$ cat config.mk
export PLATFORM = asap7
export DESIGN_NAME = vga_window_streamer_flat
export DESIGN_NICKNAME = d
export VERILOG_FILES = /design/src/rtl/vga_window_streamer_if.sv /design/src/rtl/vga_window_streamer.sv /design/src/flat_wrapper.sv
export SDC_FILE = /design/constraint.sdc
export NUM_CORES = 1
export LEC_CHECK = 0
export ABC_AREA = 1
export BUFFER_PORTS_ARGS = -buffer_cell BUFx2_ASAP7_75t_R
export CORE_MARGIN = 0.5
export CORE_UTILIZATION = 25
export CORNER = BC
export CTS_BUF_LIST = BUFx4_ASAP7_75t_R
export DETAILED_ROUTE_END_ITERATION = 10
export PLACE_DENSITY_LB_ADDON = 0.1
export SYNTH_ARGS = -nofsm -noshare
export SYNTH_HDL_FRONTEND = slang
export SYNTH_SLANG_ARGS = --single-unit
$ cat constraint.sdc
# times in ps, capacitances in fF
create_clock -name clock_vga -period 240 [get_ports clock_vga]
set_input_delay 0 -clock clock_vga [delete_from_list [all_inputs] [get_ports clock_vga]]
set_output_delay 0 -clock clock_vga [all_outputs]
set_load 2 [all_outputs]
$ cat src/rtl/vga_window_streamer_if.sv
// Avalon-ST video stream bundle: pixel data with packet framing and
// readyLatency-0 backpressure.
interface vga_window_streamer_if #(
  parameter int DATA_W = 30
);
  logic [DATA_W-1:0] data;
  logic              valid;
  logic              ready;
  logic              startofpacket;
  logic              endofpacket;

  modport master (
    output data, valid, startofpacket, endofpacket,
    input  ready
  );

  modport slave (
    input  data, valid, startofpacket, endofpacket,
    output ready
  );
endinterface

$ cat src/rtl/vga_window_streamer.sv
// Frame-per-packet Avalon-ST video source: a rectangular window is fed from a
// synchronous line buffer, and the background colour fills the rest of the frame.
module vga_window_streamer #(
  parameter int                     H_RES      = 640,
  parameter int                     V_RES      = 480,
  parameter int                     WIN_X0     = 80,
  parameter int                     WIN_X1     = 480,
  parameter int                     WIN_Y0     = 0,
  parameter int                     WIN_Y1     = 479,
  parameter int                     IN_BITS    = 8,
  parameter int                     OUT_BITS   = 10,
  parameter int                     EXPAND     = 0,
  parameter logic [3*OUT_BITS-1:0]  BG         = '0,
  parameter int                     ROW_LEAD   = 40,
  parameter int                     FRAME_LEAD = 100,
  parameter int                     ADDR_W     = 9
) (
  input  logic                      clock_vga,
  input  logic                      reset_n,
  input  logic                      start,
  input  logic [3*IN_BITS-1:0]      data,
  output logic [ADDR_W-1:0]         address,
  output logic                      next_row,
  output logic                      next_screen,
  vga_window_streamer_if.master     avalon_streaming_source
);

  localparam int XW = (H_RES > 1) ? $clog2(H_RES) : 1;
  localparam int YW = (V_RES > 1) ? $clog2(V_RES) : 1;
  localparam int PW = 3 * OUT_BITS;

  localparam logic [XW-1:0] LAST_X  = XW'(H_RES - 1);
  localparam logic [YW-1:0] LAST_Y  = YW'(V_RES - 1);
  localparam logic [XW-1:0] ROW_X   = XW'(H_RES - ROW_LEAD);
  localparam logic [XW-1:0] FRAME_X = XW'(H_RES - FRAME_LEAD);

  typedef enum logic [1:0] {IDLE, PRIME, STREAM, DRAIN} state_t;

  state_t          state, state_nxt;
  logic [XW-1:0]   x, x_nxt;
  logic [YW-1:0]   y, y_nxt;
  logic [PW-1:0]   pix;
  logic            vld, sop, eop;
  logic            load, drop, last_pix, ready;

  function automatic logic in_window(input logic [XW-1:0] px, input logic [YW-1:0] py);
    return (int'(px) >= WIN_X0) && (int'(px) <= WIN_X1) &&
           (int'(py) >= WIN_Y0) && (int'(py) <= WIN_Y1);
  endfunction

  function automatic logic [ADDR_W-1:0] addr_of(input logic [XW-1:0] px, input logic [YW-1:0] py);
    if (in_window(px, py)) return ADDR_W'(int'(px) - WIN_X0);
    return '0;
  endfunction

  // MSB-aligned widening; the spare LSBs are zero or a cyclic copy of the MSBs.
  function automatic logic [OUT_BITS-1:0] widen(input logic [IN_BITS-1:0] c);
    logic [OUT_BITS-1:0] w;
    w = '0;
    for (int i = 0; i < OUT_BITS; i++) begin
      if (i < IN_BITS)
        w[OUT_BITS-1-i] = c[IN_BITS-1-i];
      else if (EXPAND != 0)
        w[OUT_BITS-1-i] = c[IN_BITS-1-(i % IN_BITS)];
    end
    return w;
  endfunction

  function automatic logic [PW-1:0] pixel_of(input logic [XW-1:0] px, input logic [YW-1:0] py,
                                             input logic [3*IN_BITS-1:0] rgb);
    if (in_window(px, py))
      return {widen(rgb[3*IN_BITS-1:2*IN_BITS]),
              widen(rgb[2*IN_BITS-1:IN_BITS]),
              widen(rgb[IN_BITS-1:0])};
    return BG;
  endfunction

  assign ready    = avalon_streaming_source.ready;
  assign last_pix = (x == LAST_X) && (y == LAST_Y);

  always_comb begin
    x_nxt = (x == LAST_X) ? '0 : x + 1'b1;
    y_nxt = y;
    if (x == LAST_X)
      y_nxt = (y == LAST_Y) ? '0 : y + 1'b1;
  end

  // A new frame is only committed at the eop load; DRAIN lets the last beat leave.
  always_comb begin
    state_nxt = state;
    load      = 1'b0;
    drop      = 1'b0;
    case (state)
      IDLE:   if (start) state_nxt = PRIME;
      PRIME:  state_nxt = STREAM;
      STREAM: begin
        if (!vld || ready) begin
          load = 1'b1;
          if (last_pix && !start) state_nxt = DRAIN;
        end
      end
      DRAIN: begin
        if (ready) begin
          drop      = 1'b1;
          state_nxt = IDLE;
        end
      end
      default: state_nxt = IDLE;
    endcase
  end

  always_ff @(posedge clock_vga or negedge reset_n) begin
    if (!reset_n) begin
      state       <= IDLE;
      x           <= '0;
      y           <= '0;
      address     <= '0;
      pix         <= '0;
      vld         <= 1'b0;
      sop         <= 1'b0;
      eop         <= 1'b0;
      next_row    <= 1'b0;
      next_screen <= 1'b0;
    end else begin
      state       <= state_nxt;
      next_row    <= load && (x == ROW_X);
      next_screen <= load && (x == FRAME_X) && (y == LAST_Y);
      if (state == IDLE && start) begin
        x       <= '0;
        y       <= '0;
        address <= addr_of('0, '0);
      end
      // Output register stage: load pixel (x,y), then point the RAM at the next one.
      if (load) begin
        pix     <= pixel_of(x, y, data);
        sop     <= (x == '0) && (y == '0);
        eop     <= last_pix;
        vld     <= 1'b1;
        x       <= x_nxt;
        y       <= y_nxt;
        address <= addr_of(x_nxt, y_nxt);
      end else if (drop) begin
        vld <= 1'b0;
        sop <= 1'b0;
        eop <= 1'b0;
      end
    end
  end

  assign avalon_streaming_source.data          = pix;
  assign avalon_streaming_source.valid         = vld;
  assign avalon_streaming_source.startofpacket = sop;
  assign avalon_streaming_source.endofpacket   = eop;

endmodule

$ cat src/flat_wrapper.sv
// flat-port wrapper written by rule: the top's interface ports become plain ports
module vga_window_streamer_flat 
#(
  parameter int                     H_RES      = 640,
  parameter int                     V_RES      = 480,
  parameter int                     WIN_X0     = 80,
  parameter int                     WIN_X1     = 480,
  parameter int                     WIN_Y0     = 0,
  parameter int                     WIN_Y1     = 479,
  parameter int                     IN_BITS    = 8,
  parameter int                     OUT_BITS   = 10,
  parameter int                     EXPAND     = 0,
  parameter logic [3*OUT_BITS-1:0]  BG         = '0,
  parameter int                     ROW_LEAD   = 40,
  parameter int                     FRAME_LEAD = 100,
  parameter int                     ADDR_W     = 9
)
  (clock_vga, reset_n, start, data, address, next_row, next_screen, avalon_streaming_source_data, avalon_streaming_source_valid, avalon_streaming_source_startofpacket, avalon_streaming_source_endofpacket, avalon_streaming_source_ready);
  vga_window_streamer_if avalon_streaming_source_i ();
  input  logic clock_vga;
  input  logic reset_n;
  input  logic start;
  input  logic [3*IN_BITS-1:0] data;
  output logic [ADDR_W-1:0] address;
  output logic next_row;
  output logic next_screen;
  output wire logic [$bits(avalon_streaming_source_i.data)-1:0] avalon_streaming_source_data;
  output wire logic [$bits(avalon_streaming_source_i.valid)-1:0] avalon_streaming_source_valid;
  output wire logic [$bits(avalon_streaming_source_i.startofpacket)-1:0] avalon_streaming_source_startofpacket;
  output wire logic [$bits(avalon_streaming_source_i.endofpacket)-1:0] avalon_streaming_source_endofpacket;
  input wire logic [$bits(avalon_streaming_source_i.ready)-1:0] avalon_streaming_source_ready;
  assign avalon_streaming_source_data = avalon_streaming_source_i.data;
  assign avalon_streaming_source_valid = avalon_streaming_source_i.valid;
  assign avalon_streaming_source_startofpacket = avalon_streaming_source_i.startofpacket;
  assign avalon_streaming_source_endofpacket = avalon_streaming_source_i.endofpacket;
  assign avalon_streaming_source_i.ready = avalon_streaming_source_ready;
  vga_window_streamer #(.H_RES(H_RES), .V_RES(V_RES), .WIN_X0(WIN_X0), .WIN_X1(WIN_X1), .WIN_Y0(WIN_Y0), .WIN_Y1(WIN_Y1), .IN_BITS(IN_BITS), .OUT_BITS(OUT_BITS), .EXPAND(EXPAND), .BG(BG), .ROW_LEAD(ROW_LEAD), .FRAME_LEAD(FRAME_LEAD), .ADDR_W(ADDR_W)) u_core (.clock_vga(clock_vga), .reset_n(reset_n), .start(start), .data(data), .address(address), .next_row(next_row), .next_screen(next_screen), .avalon_streaming_source(avalon_streaming_source_i));
endmodule
## Word-level counts from Yosys, hierarchy flattened

Cells that the tools add are included.

- Register bits after elaboration: 65
- Word-level logic and storage cells: 79
- Bits of input ports: 28

- Mux-type cells: 29
- Add/subtract/negate cells: 3
- $lt $le $gt $ge: 6
- Eq/ne operators: 11
- Reduce and logical (&&, ||, !) cells: 20

Operator list:

| kind | number |
|---|---|
| $mux W9 | 7 |
| $mux W30 | 2 |
| $eq A10 B10 Y1 const B | 3 |
| $mux W10 | 3 |
| $ge A10 B7 Y1 const B | 2 |
| $le A10 B9 Y1 const B | 2 |
| $le A9 B9 Y1 const B | 2 |
| $mux W1 | 12 |
| $logic_and A1 B1 Y1 | 11 |
| $add A10 B1 Y10 const B | 1 |
| $logic_not A10 Y1 | 1 |
| $add A9 B1 Y9 const B | 1 |
| $eq A9 B9 Y1 const B | 1 |
| $logic_not A9 Y1 | 1 |
| $sub A9 B7 Y9 const B | 1 |
| $mux W2 | 4 |
| $pmux W2 S4 | 1 |
| $eq A2 B2 Y1 const B | 2 |
| $ne A2 B1 Y1 const B | 2 |
| $ne A2 B2 Y1 const B | 2 |
| $reduce_and A4 Y1 | 1 |
| $reduce_bool A2 Y1 | 2 |
| $eq A2 B1 Y1 const B | 1 |
| $logic_not A1 Y1 | 2 |
| 2 further kinds | 2 |

## Depth between registers and ports, before layout

Gate-level depths: netlist of run 1.

- Word-level depth: 9
- Depth in mapped cells: 12
- Mapped depth without buffers: 11

## Worst setup path after synthesis of run 1

Ideal clock, no wire load.

- Path kind: reg2reg
- Start: reg u_core.x[8]
- End: reg u_core.address[0]
- Arrival time: 211.0 ps
- Library setup time: 15.2 ps
- Cell stages (with the launch flop): 12
- Slack: 13.8 ps
- Path through: DFFASRHQNx1 INVx1 NOR2x1 NAND2x1 INVx1 NAND2x2 NOR2x2 AOI21x1 NOR2x1 NAND2x2 NAND2x2 OAI21x1

- Cells in the longest elaborated chain, start to end: 9
- Elaborated cells between the ends (all ways): 15
- Those cells by class: add/sub: 2; order compare: 3; eq/ne: 1; mux: 7; reduce/logical: 2

RTL lines:

| what | line | RTL |
|---|---|---|
| from (decl) | vga_window_streamer.sv:40 | `logic [XW-1:0] x, x_nxt;` |
| from (signal assigned) | vga_window_streamer.sv:139 | `x <= x_nxt;` |
| $add A10 B1 Y10 or $eq A10 B10 Y1 (tied branches) | vga_window_streamer.sv:82, vga_window_streamer.sv:84 |  |
| $mux W10 | vga_window_streamer.sv:82 | `x_nxt = (x == LAST_X) ? '0 : x + 1'b1;` |
| $ge A10 B7 Y1 or $le A10 B9 Y1 (tied branches) | vga_window_streamer.sv:47 | `return (int'(px) >= WIN_X0) && (int'(px) <= WIN_X1) &&` |
| $logic_and A1 B1 Y1 | vga_window_streamer.sv:47 |  |
| $logic_and A1 B1 Y1 | vga_window_streamer.sv:48 | `(int'(py) >= WIN_Y0) && (int'(py) <= WIN_Y1);` |
| $mux W1 | vga_window_streamer.sv:52 | `if (in_window(px, py)) return ADDR_W'(int'(px) - WIN_X0);` |
| $mux W1 | vga_window_streamer.sv:134 | `if (load) begin` |
| $mux W9 (*) | vga_window_streamer.sv:53 | `return '0;` |
| $mux W9 (*) | vga_window_streamer.sv:134 |  |
| to (signal assigned) | vga_window_streamer.sv:131 | `address <= addr_of('0, '0);` |
| to (signal assigned) | vga_window_streamer.sv:141 | `address <= addr_of(x_nxt, y_nxt);` |
| to (decl) | vga_window_streamer.sv:22 | `output logic [ADDR_W-1:0] address,` |

Every way passes the cells marked *; elsewhere a longest branch is shown, timed or not. The select of a mux whose other input is x is not followed.
A chain may end at the register's enable or synchronous reset.

## Worst setup path after layout of run 1

- Start: reg u_core.x[3]
- End: reg u_core.pix[4] (netlist: u_core.avalon_streaming_source.data[4])

- Cells in the longest elaborated chain, start to end: 6
- Elaborated cells between the ends (all ways): 7
- Those cells by class: order compare: 2; mux: 3; reduce/logical: 2

RTL lines:

| what | line | RTL |
|---|---|---|
| $ge A10 B7 Y1 or $le A10 B9 Y1 (tied branches) | vga_window_streamer.sv:47 |  |
| $logic_and A1 B1 Y1 (*) | vga_window_streamer.sv:47 |  |
| $logic_and A1 B1 Y1 (*) | vga_window_streamer.sv:48 |  |
| $mux W1 (*) | vga_window_streamer.sv:71 | `if (in_window(px, py))` |
| $mux W1 (*) | vga_window_streamer.sv:134 |  |
| $mux W30 (*) | vga_window_streamer.sv:75 | `return BG;` |
| to (signal assigned) | vga_window_streamer.sv:135 | `pix <= pixel_of(x, y, data);` |
| to (decl) | vga_window_streamer.sv:42 | `logic [PW-1:0] pix;` |

Marks and branches as above.

==> results of run 1 <==
## flip-flops by register name, indices dropped and copies added, names as in the netlist
register,flops
u_core.avalon_streaming_source.startofpacket,1
u_core.address,9
u_core.next_screen,1
u_core.avalon_streaming_source.valid,1
u_core.y,9
u_core.state,2
u_core.next_row,1
u_core.x,10
u_core.avalon_streaming_source.data,24
u_core.avalon_streaming_source.endofpacket,1
## critical path: cells and delay by family, from the launching register on
kind                   cells  cell delay (ps)
buffers and inverters      4               71
AND/OR/NAND/NOR            2               57
AO/OA/AOI/OAI              2               32
flip-flops                 1               50
## cell usage after synthesis, types with 2 or more instances
cell / number
XOR2x2_ASAP7_75t_R: 3
NOR2x2_ASAP7_75t_R: 7
NAND2x2_ASAP7_75t_R: 8
BUFx6f_ASAP7_75t_R: 3
BUFx4f_ASAP7_75t_R: 2
INVx1_ASAP7_75t_R: 72
BUFx2_ASAP7_75t_R: 14
OR3x2_ASAP7_75t_R: 2
NAND2x1_ASAP7_75t_R: 50
OR5x1_ASAP7_75t_R: 2
OR4x1_ASAP7_75t_R: 4
NOR2x1_ASAP7_75t_R: 24
OA21x2_ASAP7_75t_R: 3
OAI21x1_ASAP7_75t_R: 20
OAI22x1_ASAP7_75t_R: 28
NAND3x1_ASAP7_75t_R: 6
AOI21x1_ASAP7_75t_R: 8
AND4x1_ASAP7_75t_R: 2
AO21x1_ASAP7_75t_R: 10
DFFASRHQNx1_ASAP7_75t_R: 59
AND2x2_ASAP7_75t_R: 8
AND5x1_ASAP7_75t_R: 2
OR2x2_ASAP7_75t_R: 2
NOR3x1_ASAP7_75t_R: 3
AO32x1_ASAP7_75t_R: 7
AND3x1_ASAP7_75t_R: 6
## worst min path at each step
stage,slack (ps),endpoint,startpoint,depth (start not counted)
2_1_floorplan,-17,u_core.address[0],reset_n,0
3_3_place_gp,16,u_core.avalon_streaming_source.data[15],data[11],3
3_5_place_dp,16,u_core.avalon_streaming_source.data[13],data[9],3
4_1_cts,0.009,u_core.avalon_streaming_source.data[18],data[14],6
5_1_grt,0.4,u_core.avalon_streaming_source.data[18],data[14],6
6_report,2,u_core.avalon_streaming_source.data[18],data[14],6
## metrics by stage
step	setup WS [ps]	total power [mW]
6_report	5.86	1.21
3_3_place_gp	18.5	0.889
3_5_place_dp	17.2	0.887
2_1_floorplan	13.8	0.797
4_1_cts	9.91	1.21
5_1_grt	0.394	1.26
## timing repair
item                                    CTS  global route
gates resized for setup                   0             1
endpoints found under the setup margin    0             4
hold endpoints to repair                 60             1
hold buffers                            103             1
## layer usage
| layer | GRT usage [%] | share of wire (%) | wire length (µm) |
|---|---|---|---|
| M2 | 15.4 | 43 | 504 |
| M3 | 12.7 | 48 | 559 |
| M4 | 1.82 | 5.5 | 64 |
| M5 | 2.22 | 3.2 | 37 |
| M6 | 0 | 0 | 0 |
| M7 | 0 | 0 | 0 |
## area by class of cell
| class | instances | share of cell area (%) |
|---|---|---|
| clock buffers | 10 | 1.43 |
| tie cells | 65 | 3.98 |
| clock inverters | 5 | 0.510 |
| well taps | 104 | 4.25 |
| multi-input cells | 213 | 33.1 |
| flip-flops and latches | 59 | 31.3 |
| inverters | 74 | 4.61 |
| repair buffers | 195 | 20.8 |
## cell families (layout without fill, tap and decap cells)
kind of cell | count (synthesis) | count (layout) | share of synthesized area [%]
other | 2 | 65 | 0.171
XOR/XNOR | 4 | 4 | 1.28
AO/OA/AOI/OAI | 79 | 79 | 19.0
flip-flops | 59 | 59 | 43.7
AND/OR/NAND/NOR | 130 | 130 | 25.9
buffers and inverters | 94 | 284 | 9.89
## report_power, final
part,total [mW],internal (mW),leakage (nW),switching (mW)
Combinational,0.644,0.249,30.6,0.395
Sequential,0.308,0.274,5.96,0.0339
Clock,0.254,0.109,1.01,0.146
Total,1.21,0.632,37.6,0.575
==> results_tabular.tex, run 1 <==
\begin{tabular}{lr}
\hline
Metric & Value \\
\hline
\multicolumn{2}{l}{\textbf{Worst setup path}} \\
First element of the critical path & u\_core.x[3] \\
Worst r2r path cells & 8 \\
Critical Setup Path Class & reg -> reg \\
CP endpoint kind & flop \\
CP required & between 200 and 300 ps \\
Cells traversed along the worst timing path & BUFx3 -> INVx1 -> OR4x1 -> OA21x2 -> OR4x1 -> BUFx6f -> OAI22x1 -> BUFx2 \\
Startpoint class of the critical path & flop \\
Most used cell, CP & OR4x1\_ASAP7\_75t\_R \\
Destination of the worst register-to-register timing path & u\_core.avalon\_streaming\_source.data[4] \\
Largest fanout of any net on the critical path & 24 \\
Worst endpoint data arrival time & approximately 270 ps \\
Peak per-stage delay on the critical path & about 50 ps \\
Critical path endpoint & u\_core.avalon\_streaming\_source.data[4] \\
Source of the worst register-to-register timing path & u\_core.x[3] \\
Reg-to-reg setup timing slack & 6 ps \\
Cell at the slowest stage of the critical path & DFFASRHQNx1\_ASAP7\_75t\_R \\
\multicolumn{2}{l}{\textbf{Cells and area}} \\
Diode insertion count for antenna repair & 0 \\
Fin util & between 30 and 40\% \\
Number of filler cells placed in the layout & 995 \\
Area taken by flip-flops and latches & approximately 22 µm² \\
Layout cell share with drive strength beyond 1 & about two fifths \\
Most common library cell in the layout ignoring fill and taps & BUFx2\_ASAP7\_75t\_R \\
Commonest cells after routing, fill and taps aside & BUFx2\_ASAP7\_75t\_R, INVx1\_ASAP7\_75t\_R, DFFASRHQNx1\_ASAP7\_75t\_R, TIEHIx1\_ASAP7\_75t\_R, NAND2x1\_ASAP7\_75t\_R \\
Post-Layout Inst Area & about 70 µm² \\
Synth-to-Final Area Change & 39.5\% \\
Multi-input gate area & between 20 and 25 µm² \\
Net total in the final layout & about 650 \\
Final Non-Filler Cells & approximately 730 \\
\multicolumn{2}{l}{\textbf{Timing}} \\
Final slew viol count & 0 \\
Share of the clock period used by the worst path after layout & a little over nine tenths \\
RSZ-0062 raised after global routing & no \\
Final clock skew & just over 3 ps \\
Final setup vio count & 0 \\
Final critical path time including I/O delays and setup & approximately 230 ps \\
Worst hold margin & $\sim$1.7 ps \\
F\_max & between 4000 and 5000 MHz \\
Worst rel slew slack & 66.5\% \\
Final Hold Violating Endpoints & 0 \\
Accumulated negative setup slack & 0 ps \\
Worst Max-Slew Pin Slew & 107 ps \\
\multicolumn{2}{l}{\textbf{Hold path}} \\
Hold Crit Class & in -> reg \\
\multicolumn{2}{l}{\textbf{Clocking}} \\
Number of clock sinks & just under 60 \\
Master cell of the clock root buffer & BUFx4\_ASAP7\_75t\_R \\
Clock tree from TritonCTS & built \\
Clock latency on the worst-skew pair & around 47 ps \\
Buffer depth of the longest clock path & 2 \\
Deepest level of the CTS H-tree & 3 \\
CTS buffer count & 9 \\
Post-CTS repair timing setup buffer count & 0 \\
Clk slew on worst S/H paths & 16 ps \\
\multicolumn{2}{l}{\textbf{Synthesis}} \\
Syn\_area\_per\_cell & $\sim$0.14 µm² \\
Number of cells produced by synthesis & between 300 and 400 \\
Warning count from the yosys run & 1 \\
Sequential fraction of the synthesis area & a little over two fifths \\
Dominant synthesized flop cell & DFFASRHQNx1\_ASAP7\_75t\_R \\
Top cell type's share of synthesized area & a little over two fifths \\
Cells taking the most area after synthesis & DFFASRHQNx1\_ASAP7\_75t\_R, NAND2x1\_ASAP7\_75t\_R, OAI22x1\_ASAP7\_75t\_R \\
Area leader, netlist & DFFASRHQNx1\_ASAP7\_75t\_R \\
Number of different library cells in the post-synthesis netlist & 39 \\
Number of flip-flops and latches in the synthesized netlist & approximately 60 \\
Cell area after technology mapping & just over 50 µm² \\
Async set-reset flop share out of synthesis & 100\% \\
\multicolumn{2}{l}{\textbf{Drt}} \\
Count of nets left with antenna violations after detail routing & 0 \\
Final routed DRC violation total & 0 \\
Wire length after detailed routing & $\sim$1200 µm \\
Detail-routed via count per cell & 5.60 \\
Vias after detailed routing & 4058 \\
Router iterations before antenna repair & 4 \\
DRC marker count from the first detailed-route iteration & 76 \\
Wirelength per Cell & approximately 1.6 µm \\
\multicolumn{2}{l}{\textbf{Global route}} \\
Maximum number of pins on one net before global-route repair & 36 \\
First-pass GRT wire length & approximately 1900 µm \\
Via count of the first global-routing pass & $\sim$4.0k \\
Total congestion overflow after global routing & 0 \\
Overall routing resource usage & around 6.5\% \\
\multicolumn{2}{l}{\textbf{Die}} \\
Number of placed I/O pins & 72 \\
Starting density of the core & between 20\% and 30\% \\
Core outline area & between 200 and 250 µm² \\
Die footprint & 234 µm² \\
Vertical extent of the die & around 15 µm \\
Number of placement rows & between 50 and 60 \\
Horizontal die dimension & 15.3 µm \\
\multicolumn{2}{l}{\textbf{Placement}} \\
Final estimated routing congestion in global placement & slightly above 0.5 \\
Final HPWL DP & a little over 800 µm \\
Post-detailed-placement cell area & around 62 µm² \\
Count of buffers inserted at the top-level ports & 65 \\
Placed insts & 606 \\
\multicolumn{2}{l}{\textbf{Power and ir drop}} \\
Pwr Density & 16900 mW/mm² \\
Largest vdd supply drop & roughly 5.4 mV \\
P\_leak & 37.6 nW \\
\multicolumn{2}{l}{\textbf{Run status}} \\
Run status & finished, final reports clean \\
\multicolumn{2}{l}{\textbf{Flow run}} \\
Max Cap Violations & 0 \\
\hline
\end{tabular}
No activity file was read; power rests on OpenSTA's default activity.
==> inputs of run 2 (changes only) <==
CORE_UTILIZATION = 58   (was 25)
==> run 2 against run 1 <==
- worst hold slack got worse by 5.6 ps
- critical path depth rose by 2
- register-to-register slack barely moved
- global-route usage rose by 5.0 points
- worst setup slack improved by 0.88 ps
- clock power barely moved
- the run now ends with negative hold slack unresolved
- routed wire length fell by 13%
- count of clock-buffer cells in the layout did not move
- maximum frequency rose by 0.38%
- die area fell by 54%
==> results_tabular.tex, run 2 (same netlist as run 1, synthesis figures left out) <==
\begin{tabular}{lr}
\hline
Metric & Value \\
\hline
\multicolumn{2}{l}{\textbf{Run status}} \\
Run status & finished, violations left \\
Violations in the final reports & negative hold slack \\
\multicolumn{2}{l}{\textbf{Drt}} \\
Count of nets left with antenna violations after detail routing & 0 (unchanged) \\
Router iterations before antenna repair & 4 (unchanged) \\
Final routed DRC violation total & 0 (unchanged) \\
Wirelength per Cell & 1.52 µm (-5.2\%) \\
DRC marker count from the first detailed-route iteration & 86 (+13\%) \\
Wire length after detailed routing & 1010 µm (-13\%) \\
Vias after detailed routing & 4055 (-0.074\%) \\
Detail-routed via count per cell & 6.13 (+9.4\%) \\
\multicolumn{2}{l}{\textbf{Timing}} \\
Final clock skew & 2.92 ps (-0.132 ps) \\
Share of the clock period used by the worst path after layout & 97.2\% (-0.37 points) \\
Final setup vio count & 0 (unchanged) \\
Worst rel slew slack & 37.0\% (-30 points) \\
Worst hold margin & -3.89 ps (-5.55 ps) \\
F\_max & 4290 MHz (+0.38\%) \\
RSZ-0062 raised after global routing & yes \\
Worst setup margin & 6.75 ps (+0.885 ps) \\
Final critical path time including I/O delays and setup & 233 ps (-0.885 ps) \\
Worst Max-Slew Pin Slew & 202 ps (+94.5 ps) \\
Final Hold Violating Endpoints & 2 (+2) \\
Final slew viol count & 0 (unchanged) \\
\multicolumn{2}{l}{\textbf{Clocking}} \\
Clock latency on the worst-skew pair & 45 ps (-2 ps) \\
Deepest level of the CTS H-tree & 3 (unchanged) \\
Clock tree from TritonCTS & built \\
CTS buffer count & 9 (unchanged) \\
Number of clock sinks & 59 (unchanged) \\
Master cell of the clock root buffer & BUFx4\_ASAP7\_75t\_R \\
Clk slew on worst S/H paths & 17 ps (about the same) \\
Buffer depth of the longest clock path & 2 (unchanged) \\
\multicolumn{2}{l}{\textbf{Global route}} \\
M2 global-route usage & 25.7\% (+10 points) \\
GR Util M4 & 2.48\% (+0.67 points) \\
Overall routing resource usage & 11.6\% (+5.0 points) \\
Total congestion overflow after global routing & 0 (unchanged) \\
Most heavily used metal layer in global routing & M2 \\
First-pass GRT wire length & 1640 µm (-14\%) \\
Via count of the first global-routing pass & 3785 (-6.5\%) \\
M3 GRT Util & 24.8\% (+12 points) \\
Maximum number of pins on one net before global-route repair & 60 (+67\%) \\
\multicolumn{2}{l}{\textbf{Power and ir drop}} \\
Switching part of the total power & 47.5\% (-0.17 points) \\
Largest vdd supply drop & 8.85 mV (+65\%) \\
Power spent charging and discharging nets & 570 µW (-0.85\%) \\
Relative contribution of sequential cells to total power & 25.9\% (+0.4 points) \\
Internal & 631 µW (-0.16\%) \\
Share of total power in the clock network & 21.0\% (about the same) \\
Share of total power in combinational logic & 53.1\% (-0.3 points) \\
P\_leak & 35.5 nW (-5.5\%) \\
Pwr Density & 17600 mW/mm² (+4.1\%) \\
\multicolumn{2}{l}{\textbf{Die}} \\
Number of placed I/O pins & 72 (unchanged) \\
Core outline area & 85.8 µm² (-57\%) \\
Starting density of the core & 59.7\% (+34 points) \\
Die footprint & 108 µm² (-54\%) \\
Horizontal die dimension & 10.4 µm (-32\%) \\
Vertical extent of the die & 10.4 µm (-32\%) \\
Number of placement rows & 34 (-35\%) \\
\multicolumn{2}{l}{\textbf{Cells and area}} \\
Layout cell share with drive strength beyond 1 & 37.5\% (-2.7 points) \\
Post-Layout Inst Area & 68.3 µm² (-4.4\%) \\
Flip-flop count of the largest register, all copies and words added & 24 (unchanged) \\
Multi-input gate area & 23.8 µm² (+0.62\%) \\
Commonest cells after routing, fill and taps aside & BUFx2\_ASAP7\_75t\_R, INVx1\_ASAP7\_75t\_R, DFFASRHQNx1\_ASAP7\_75t\_R, TIEHIx1\_ASAP7\_75t\_R, NAND2x1\_ASAP7\_75t\_R \\
Number of filler cells placed in the layout & 406 (-59\%) \\
Diode insertion count for antenna repair & 0 (unchanged) \\
Most common library cell in the layout ignoring fill and taps & BUFx2\_ASAP7\_75t\_R \\
Area taken by flip-flops and latches & 22.4 µm² (unchanged) \\
Synth-to-Final Area Change & 33.4\% \\
Net total in the final layout & 617 (-4.3\%) \\
\multicolumn{2}{l}{\textbf{Placement}} \\
Count of buffers inserted at the top-level ports & 65 (unchanged) \\
Final estimated routing congestion in global placement & 0.578 (+12\%) \\
Final HPWL DP & 679 µm (-17\%) \\
Pre-CTS worst setup slack & 6.12 ps (-11.1 ps) \\
Post-detailed-placement cell area & 60.4 µm² (-3.2\%) \\
\multicolumn{2}{l}{\textbf{Worst setup path}} \\
Worst endpoint data arrival time & 264 ps (-3 ps) \\
CP required & 271 ps (-2 ps) \\
Worst r2r path cells & 10 (+2) \\
CP endpoint kind & flop \\
Largest fanout of any net on the critical path & 5 (-79\%) \\
Startpoint class of the critical path & flop \\
Critical Setup Path Class & reg -> reg \\
\multicolumn{2}{l}{\textbf{Hold path}} \\
Hold Crit Class & in -> async \\
\multicolumn{2}{l}{\textbf{Flow run}} \\
Max Cap Violations & 0 (unchanged) \\
\hline
\end{tabular}
## run 2: changes by cell type in the layout (fill, tap and decap cells not counted)
cell and delta:
INVx2_ASAP7_75t_R +1, NAND2x2_ASAP7_75t_R +1, BUFx10_ASAP7_75t_R -1, BUFx2_ASAP7_75t_R -26, BUFx3_ASAP7_75t_R -2
## run 2: power by group through the flow
stage / Sequential [mW] / Clock (mW) / Combinational, mW
after global routing: 0.313 / 0.264 / 0.661
after CTS: 0.314 / 0.254 / 0.603
after detailed placement: 0.320 / 0 / 0.535
after global placement: 0.319 / 0 / 0.531
final: 0.311 / 0.252 / 0.638
after floorplan: 0.319 / 0 / 0.478
## run 2: final timing paths
kind                                                          from                                       to  slack (ps)
setup / recovery                                       u_core.x[3]                        u_core.address[7]           7
hold / removal                                             reset_n  u_core.avalon_streaming_source.data[24]          -4
setup reg to reg                                       u_core.x[3]                        u_core.address[7]           7
hold reg to reg            u_core.avalon_streaming_source.data[25]  u_core.avalon_streaming_source.data[25]          39
max in group asynchronous                                  reset_n                              u_core.x[3]         196
min in group clock_vga                                    data[17]  u_core.avalon_streaming_source.data[23]           1
## run 2: layout make-up
type	instances	share of cell area, %
multi-input cells	214	34.9
flip-flops and latches	59	32.7
repair buffers	166	18.4
inverters	74	4.82
tie cells	65	4.16
well taps	68	2.90
clock buffers	10	1.49
clock inverters	6	0.619
## run 2: layer usage
metal / part of all wire [%] / vias to the layer above / wire (µm)
M2: 33 / 2148 / 333
M7: 0 / - / 0
M4: 9.9 / 55 / 100
M6: 0 / 0 / 0
M3: 54 / 298 / 544
M1: - / 1554 / -
M5: 3.0 / 0 / 30
## run 2: timing repair
action / 4_1_cts / 5_1_grt
setup endpoints to repair: 0 / 9
hold buffers: 78 / 0
hold endpoints to repair: 71 / 0
setup buffers: 0 / 7
resized for setup: 0 / 1
## run 2: critical path, cell delays in order, from the launching register on
cell                     delay [ps]
DFFASRHQNx1_ASAP7_75t_R          54
NOR2x2_ASAP7_75t_R               20
NAND2x2_ASAP7_75t_R              17
NOR2x2_ASAP7_75t_R               21
NAND2x2_ASAP7_75t_R              21
NOR2x2_ASAP7_75t_R               12
AOI21x1_ASAP7_75t_R              15
NOR2x1_ASAP7_75t_R               14
NAND2x2_ASAP7_75t_R              16
NAND2x2_ASAP7_75t_R              14
OAI21x1_ASAP7_75t_R              11
## run 2: metrics by stage
stage	total power [mW]	TNS, ps	cells	utilization (%)
after floorplan	0.797	0	431	-
after global placement	0.851	0	560	70.4
after detailed placement	0.855	0	560	70.4
after CTS	1.17	0	654	78.7
after global routing	1.24	-6.87	662	79.6
final	1.20	0	662	79.6
==> inputs of run 3 (changes only) <==
CTS_BUF_LIST = BUFx2_ASAP7_75t_R BUFx4_ASAP7_75t_R BUFx8_ASAP7_75t_R   (was BUFx4_ASAP7_75t_R)
==> run 3 against run 2 <==
- the run now ends clean
- largest power group unchanged
- count of clock-buffer cells in the layout up 3
- die area is the same
- sequential cell count is the same
- worst hold slack better by 4.9 ps
- non-clock buffer count rose by 16
- register-to-register slack is essentially flat
- critical endpoint is now u_core.address[6]
- utilization is 1.4 points higher
- first-iteration DRC count shrank 14%
- power increased by 0.93%
- final cell count increased by 2.4%
==> results_tabular.tex, run 3 (same netlist as run 1, synthesis figures left out) <==
\begin{tabular}{lr}
\hline
Metric & Value \\
\hline
\multicolumn{2}{l}{\textbf{Run status}} \\
Run status & finished, final reports clean \\
\multicolumn{2}{l}{\textbf{Worst setup path}} \\
CP required & 272 ps (about the same) \\
Cells traversed along the worst timing path & BUFx3 -> NOR3x1 -> NAND2x1 -> OAI21x1 -> NAND2x1 -> OAI21x1 -> NOR2x2 -> NOR2x2 -> NAND2x1 -> OAI21x1 \\
CP endpoint kind & flop \\
Critical Setup Path Class & reg -> reg \\
Peak per-stage delay on the critical path & 57 ps (+3 ps) \\
Cell family contributing the most delay on the critical path & simple AND/OR/NAND/NOR gates \\
Number of buffer and inverter instances along the worst setup path & 1 (+1) \\
Largest fanout of any net on the critical path & 5 (unchanged) \\
Worst endpoint data arrival time & 267 ps (+2 ps) \\
Startpoint class of the critical path & flop \\
Cell at the slowest stage of the critical path & DFFASRHQNx1\_ASAP7\_75t\_R \\
\multicolumn{2}{l}{\textbf{Die}} \\
Starting density of the core & 59.7\% (unchanged) \\
Horizontal die dimension & 10.4 µm (unchanged) \\
Core outline area & 85.8 µm² (unchanged) \\
Number of placed I/O pins & 72 (unchanged) \\
Vertical extent of the die & 10.4 µm (unchanged) \\
Number of placement rows & 34 (unchanged) \\
Die footprint & 108 µm² (unchanged) \\
\multicolumn{2}{l}{\textbf{Cells and area}} \\
Flip-flop count of the largest register, all copies and words added & 24 (unchanged) \\
Fin util & 81.1\% (+1.4 points) \\
Final Non-Filler Cells & 678 (+2.4\%) \\
Diode insertion count for antenna repair & 0 (unchanged) \\
Number of filler cells placed in the layout & 388 (-4.4\%) \\
Layout cell share with drive strength beyond 1 & 39.0\% (+1.5 points) \\
Synth-to-Final Area Change & 35.8\% \\
Most common library cell in the layout ignoring fill and taps & BUFx2\_ASAP7\_75t\_R \\
Net total in the final layout & 633 (+2.6\%) \\
Multi-input gate area & 23.8 µm² (-0.24\%) \\
Area taken by flip-flops and latches & 22.4 µm² (unchanged) \\
Commonest cells after routing, fill and taps aside & BUFx2\_ASAP7\_75t\_R, INVx1\_ASAP7\_75t\_R, DFFASRHQNx1\_ASAP7\_75t\_R, TIEHIx1\_ASAP7\_75t\_R, NAND2x1\_ASAP7\_75t\_R \\
\multicolumn{2}{l}{\textbf{Clocking}} \\
Master cell of the clock root buffer & BUFx2\_ASAP7\_75t\_R \\
CTS buffer count & 9 (unchanged) \\
Deepest level of the CTS H-tree & 3 (unchanged) \\
Buffer depth of the longest clock path & 2 (unchanged) \\
Number of clock sinks & 59 (unchanged) \\
Clk slew on worst S/H paths & 23 ps (+6 ps) \\
Clock latency on the worst-skew pair & 45 ps (about the same) \\
Cts repair resizes & 0 (unchanged) \\
Clock tree from TritonCTS & built \\
\multicolumn{2}{l}{\textbf{Power and ir drop}} \\
Largest vdd supply drop & 8.47 mV (-4.2\%) \\
Pwr Density & 17400 mW/mm² (-0.84\%) \\
P\_leak & 36.7 nW (+3.4\%) \\
\multicolumn{2}{l}{\textbf{Timing}} \\
Share of the clock period used by the worst path after layout & 97.7\% (+0.54 points) \\
Final slew viol count & 0 (unchanged) \\
Worst Max-Slew Pin Slew & 198 ps (-3.77 ps) \\
Final setup vio count & 0 (unchanged) \\
Final clock skew & 3.88 ps (+0.967 ps) \\
Worst rel slew slack & 38.2\% (+1.2 points) \\
F\_max & 4260 MHz (-0.55\%) \\
RSZ-0062 raised after global routing & yes \\
Final critical path time including I/O delays and setup & 235 ps (+1.30 ps) \\
Final Hold Violating Endpoints & 0 (-2) \\
\multicolumn{2}{l}{\textbf{Drt}} \\
Vias after detailed routing & 4192 (+3.4\%) \\
Detail-routed via count per cell & 6.18 (+0.94\%) \\
Count of nets left with antenna violations after detail routing & 0 (unchanged) \\
Router iterations before antenna repair & 4 (unchanged) \\
Final routed DRC violation total & 0 (unchanged) \\
Wirelength per Cell & 1.56 µm (+2.4\%) \\
M2 wire length & 340 µm (+2.1\%) \\
DRC marker count from the first detailed-route iteration & 74 (-14\%) \\
Wire length after detailed routing & 1060 µm (+4.9\%) \\
Detail Route M4 WL & 107 µm (+7.0\%) \\
M3 wire length & 576 µm (+5.9\%) \\
\multicolumn{2}{l}{\textbf{Global route}} \\
Total congestion overflow after global routing & 0 (unchanged) \\
First-pass GRT wire length & 1670 µm (+1.6\%) \\
Overall routing resource usage & 11.8\% (+0.24 points) \\
Via count of the first global-routing pass & 3843 (+1.5\%) \\
Maximum number of pins on one net before global-route repair & 60 (unchanged) \\
\multicolumn{2}{l}{\textbf{Flow run}} \\
Max Cap Violations & 0 (unchanged) \\
\multicolumn{2}{l}{\textbf{Placement}} \\
Final estimated routing congestion in global placement & 0.578 (unchanged) \\
Placed insts & 560 (unchanged) \\
Count of buffers inserted at the top-level ports & 65 (unchanged) \\
Final HPWL DP & 679 µm (unchanged) \\
\multicolumn{2}{l}{\textbf{Hold path}} \\
Hold Crit Class & in -> reg \\
\hline
\end{tabular}
-- run 3: cell count changes in the layout (fill, tap and decap cells not counted) --
cell                 previous run  this run
BUFx2_ASAP7_75t_R             143       165
BUFx8_ASAP7_75t_R               0         3
BUFx4_ASAP7_75t_R              10         0
BUFx3_ASAP7_75t_R              21        25
NAND2x2_ASAP7_75t_R             9         8
INVx2_ASAP7_75t_R               5         2
NAND2x1_ASAP7_75t_R            50        51
-- run 3: where the power goes --
part / leakage [nW] / internal [mW] / switching (mW) / total (mW)
Combinational: 29.7 / 0.250 / 0.394 / 0.644
Clock: 1.07 / 0.118 / 0.141 / 0.259
Sequential: 5.96 / 0.273 / 0.0363 / 0.309
-- run 3: tightest hold or removal path: stages --
cell and delay [ps]:
BUFx2_ASAP7_75t_R 10, BUFx2_ASAP7_75t_R 12, BUFx2_ASAP7_75t_R 12, NAND2x1_ASAP7_75t_R 7
BUFx2_ASAP7_75t_R 13, OAI22x1_ASAP7_75t_R 5
-- run 3: worst paths after layout --
check,start,end,slack [ps],cells past startpoint
setup / recovery,u_core.x[2],u_core.address[6],5,10
min in group asynchronous,reset_n,u_core.avalon_streaming_source.data[24],9,3
hold / removal,data[21],u_core.avalon_streaming_source.data[27],1,6
hold reg to reg,u_core.avalon_streaming_source.data[25],u_core.avalon_streaming_source.data[25],40,1
setup reg to reg,u_core.x[2],u_core.address[6],5,10
max in group asynchronous,reset_n,u_core.address[3],185,3
-- run 3: timing repair --
item	in CTS	in global routing
setup buffers	0	11
hold buffers	87	3
endpoints found under the setup margin	0	9
hold endpoints to repair	80	3
-- run 3: layer usage --
metal | track usage (%) | share of wire, %
M2 | 25.5 | 32
M5 | 4.15 | 3.1
M3 | 25.5 | 54
M7 | 0 | 0
M6 | 0 | 0
M4 | 2.41 | 10
-- run 3: area by class of cell --
class	count	share of cell area (%)
inverters	74	4.74
clock buffers	13	1.80
repair buffers	182	19.8
clock inverters	3	0.357
flip-flops and latches	59	32.2
tie cells	65	4.09
multi-input cells	214	34.2
well taps	68	2.85
-- run 3: per-stage QoR --
step	instance area [µm²]	hold WS, ps	setup TNS, ps	setup WS (ps)	power (mW)
finish	69.5	0.976	0	5.45	1.21
global route	69.5	-0.0710	-3.88	-2.77	1.25
CTS	68.2	0.00178	0	1.37	1.17
detailed placement	60.4	16.4	0	6.12	0.855
global placement	60.4	15.8	0	10.6	0.851
floorplan	53.9	-16.9	0	13.8	0.797
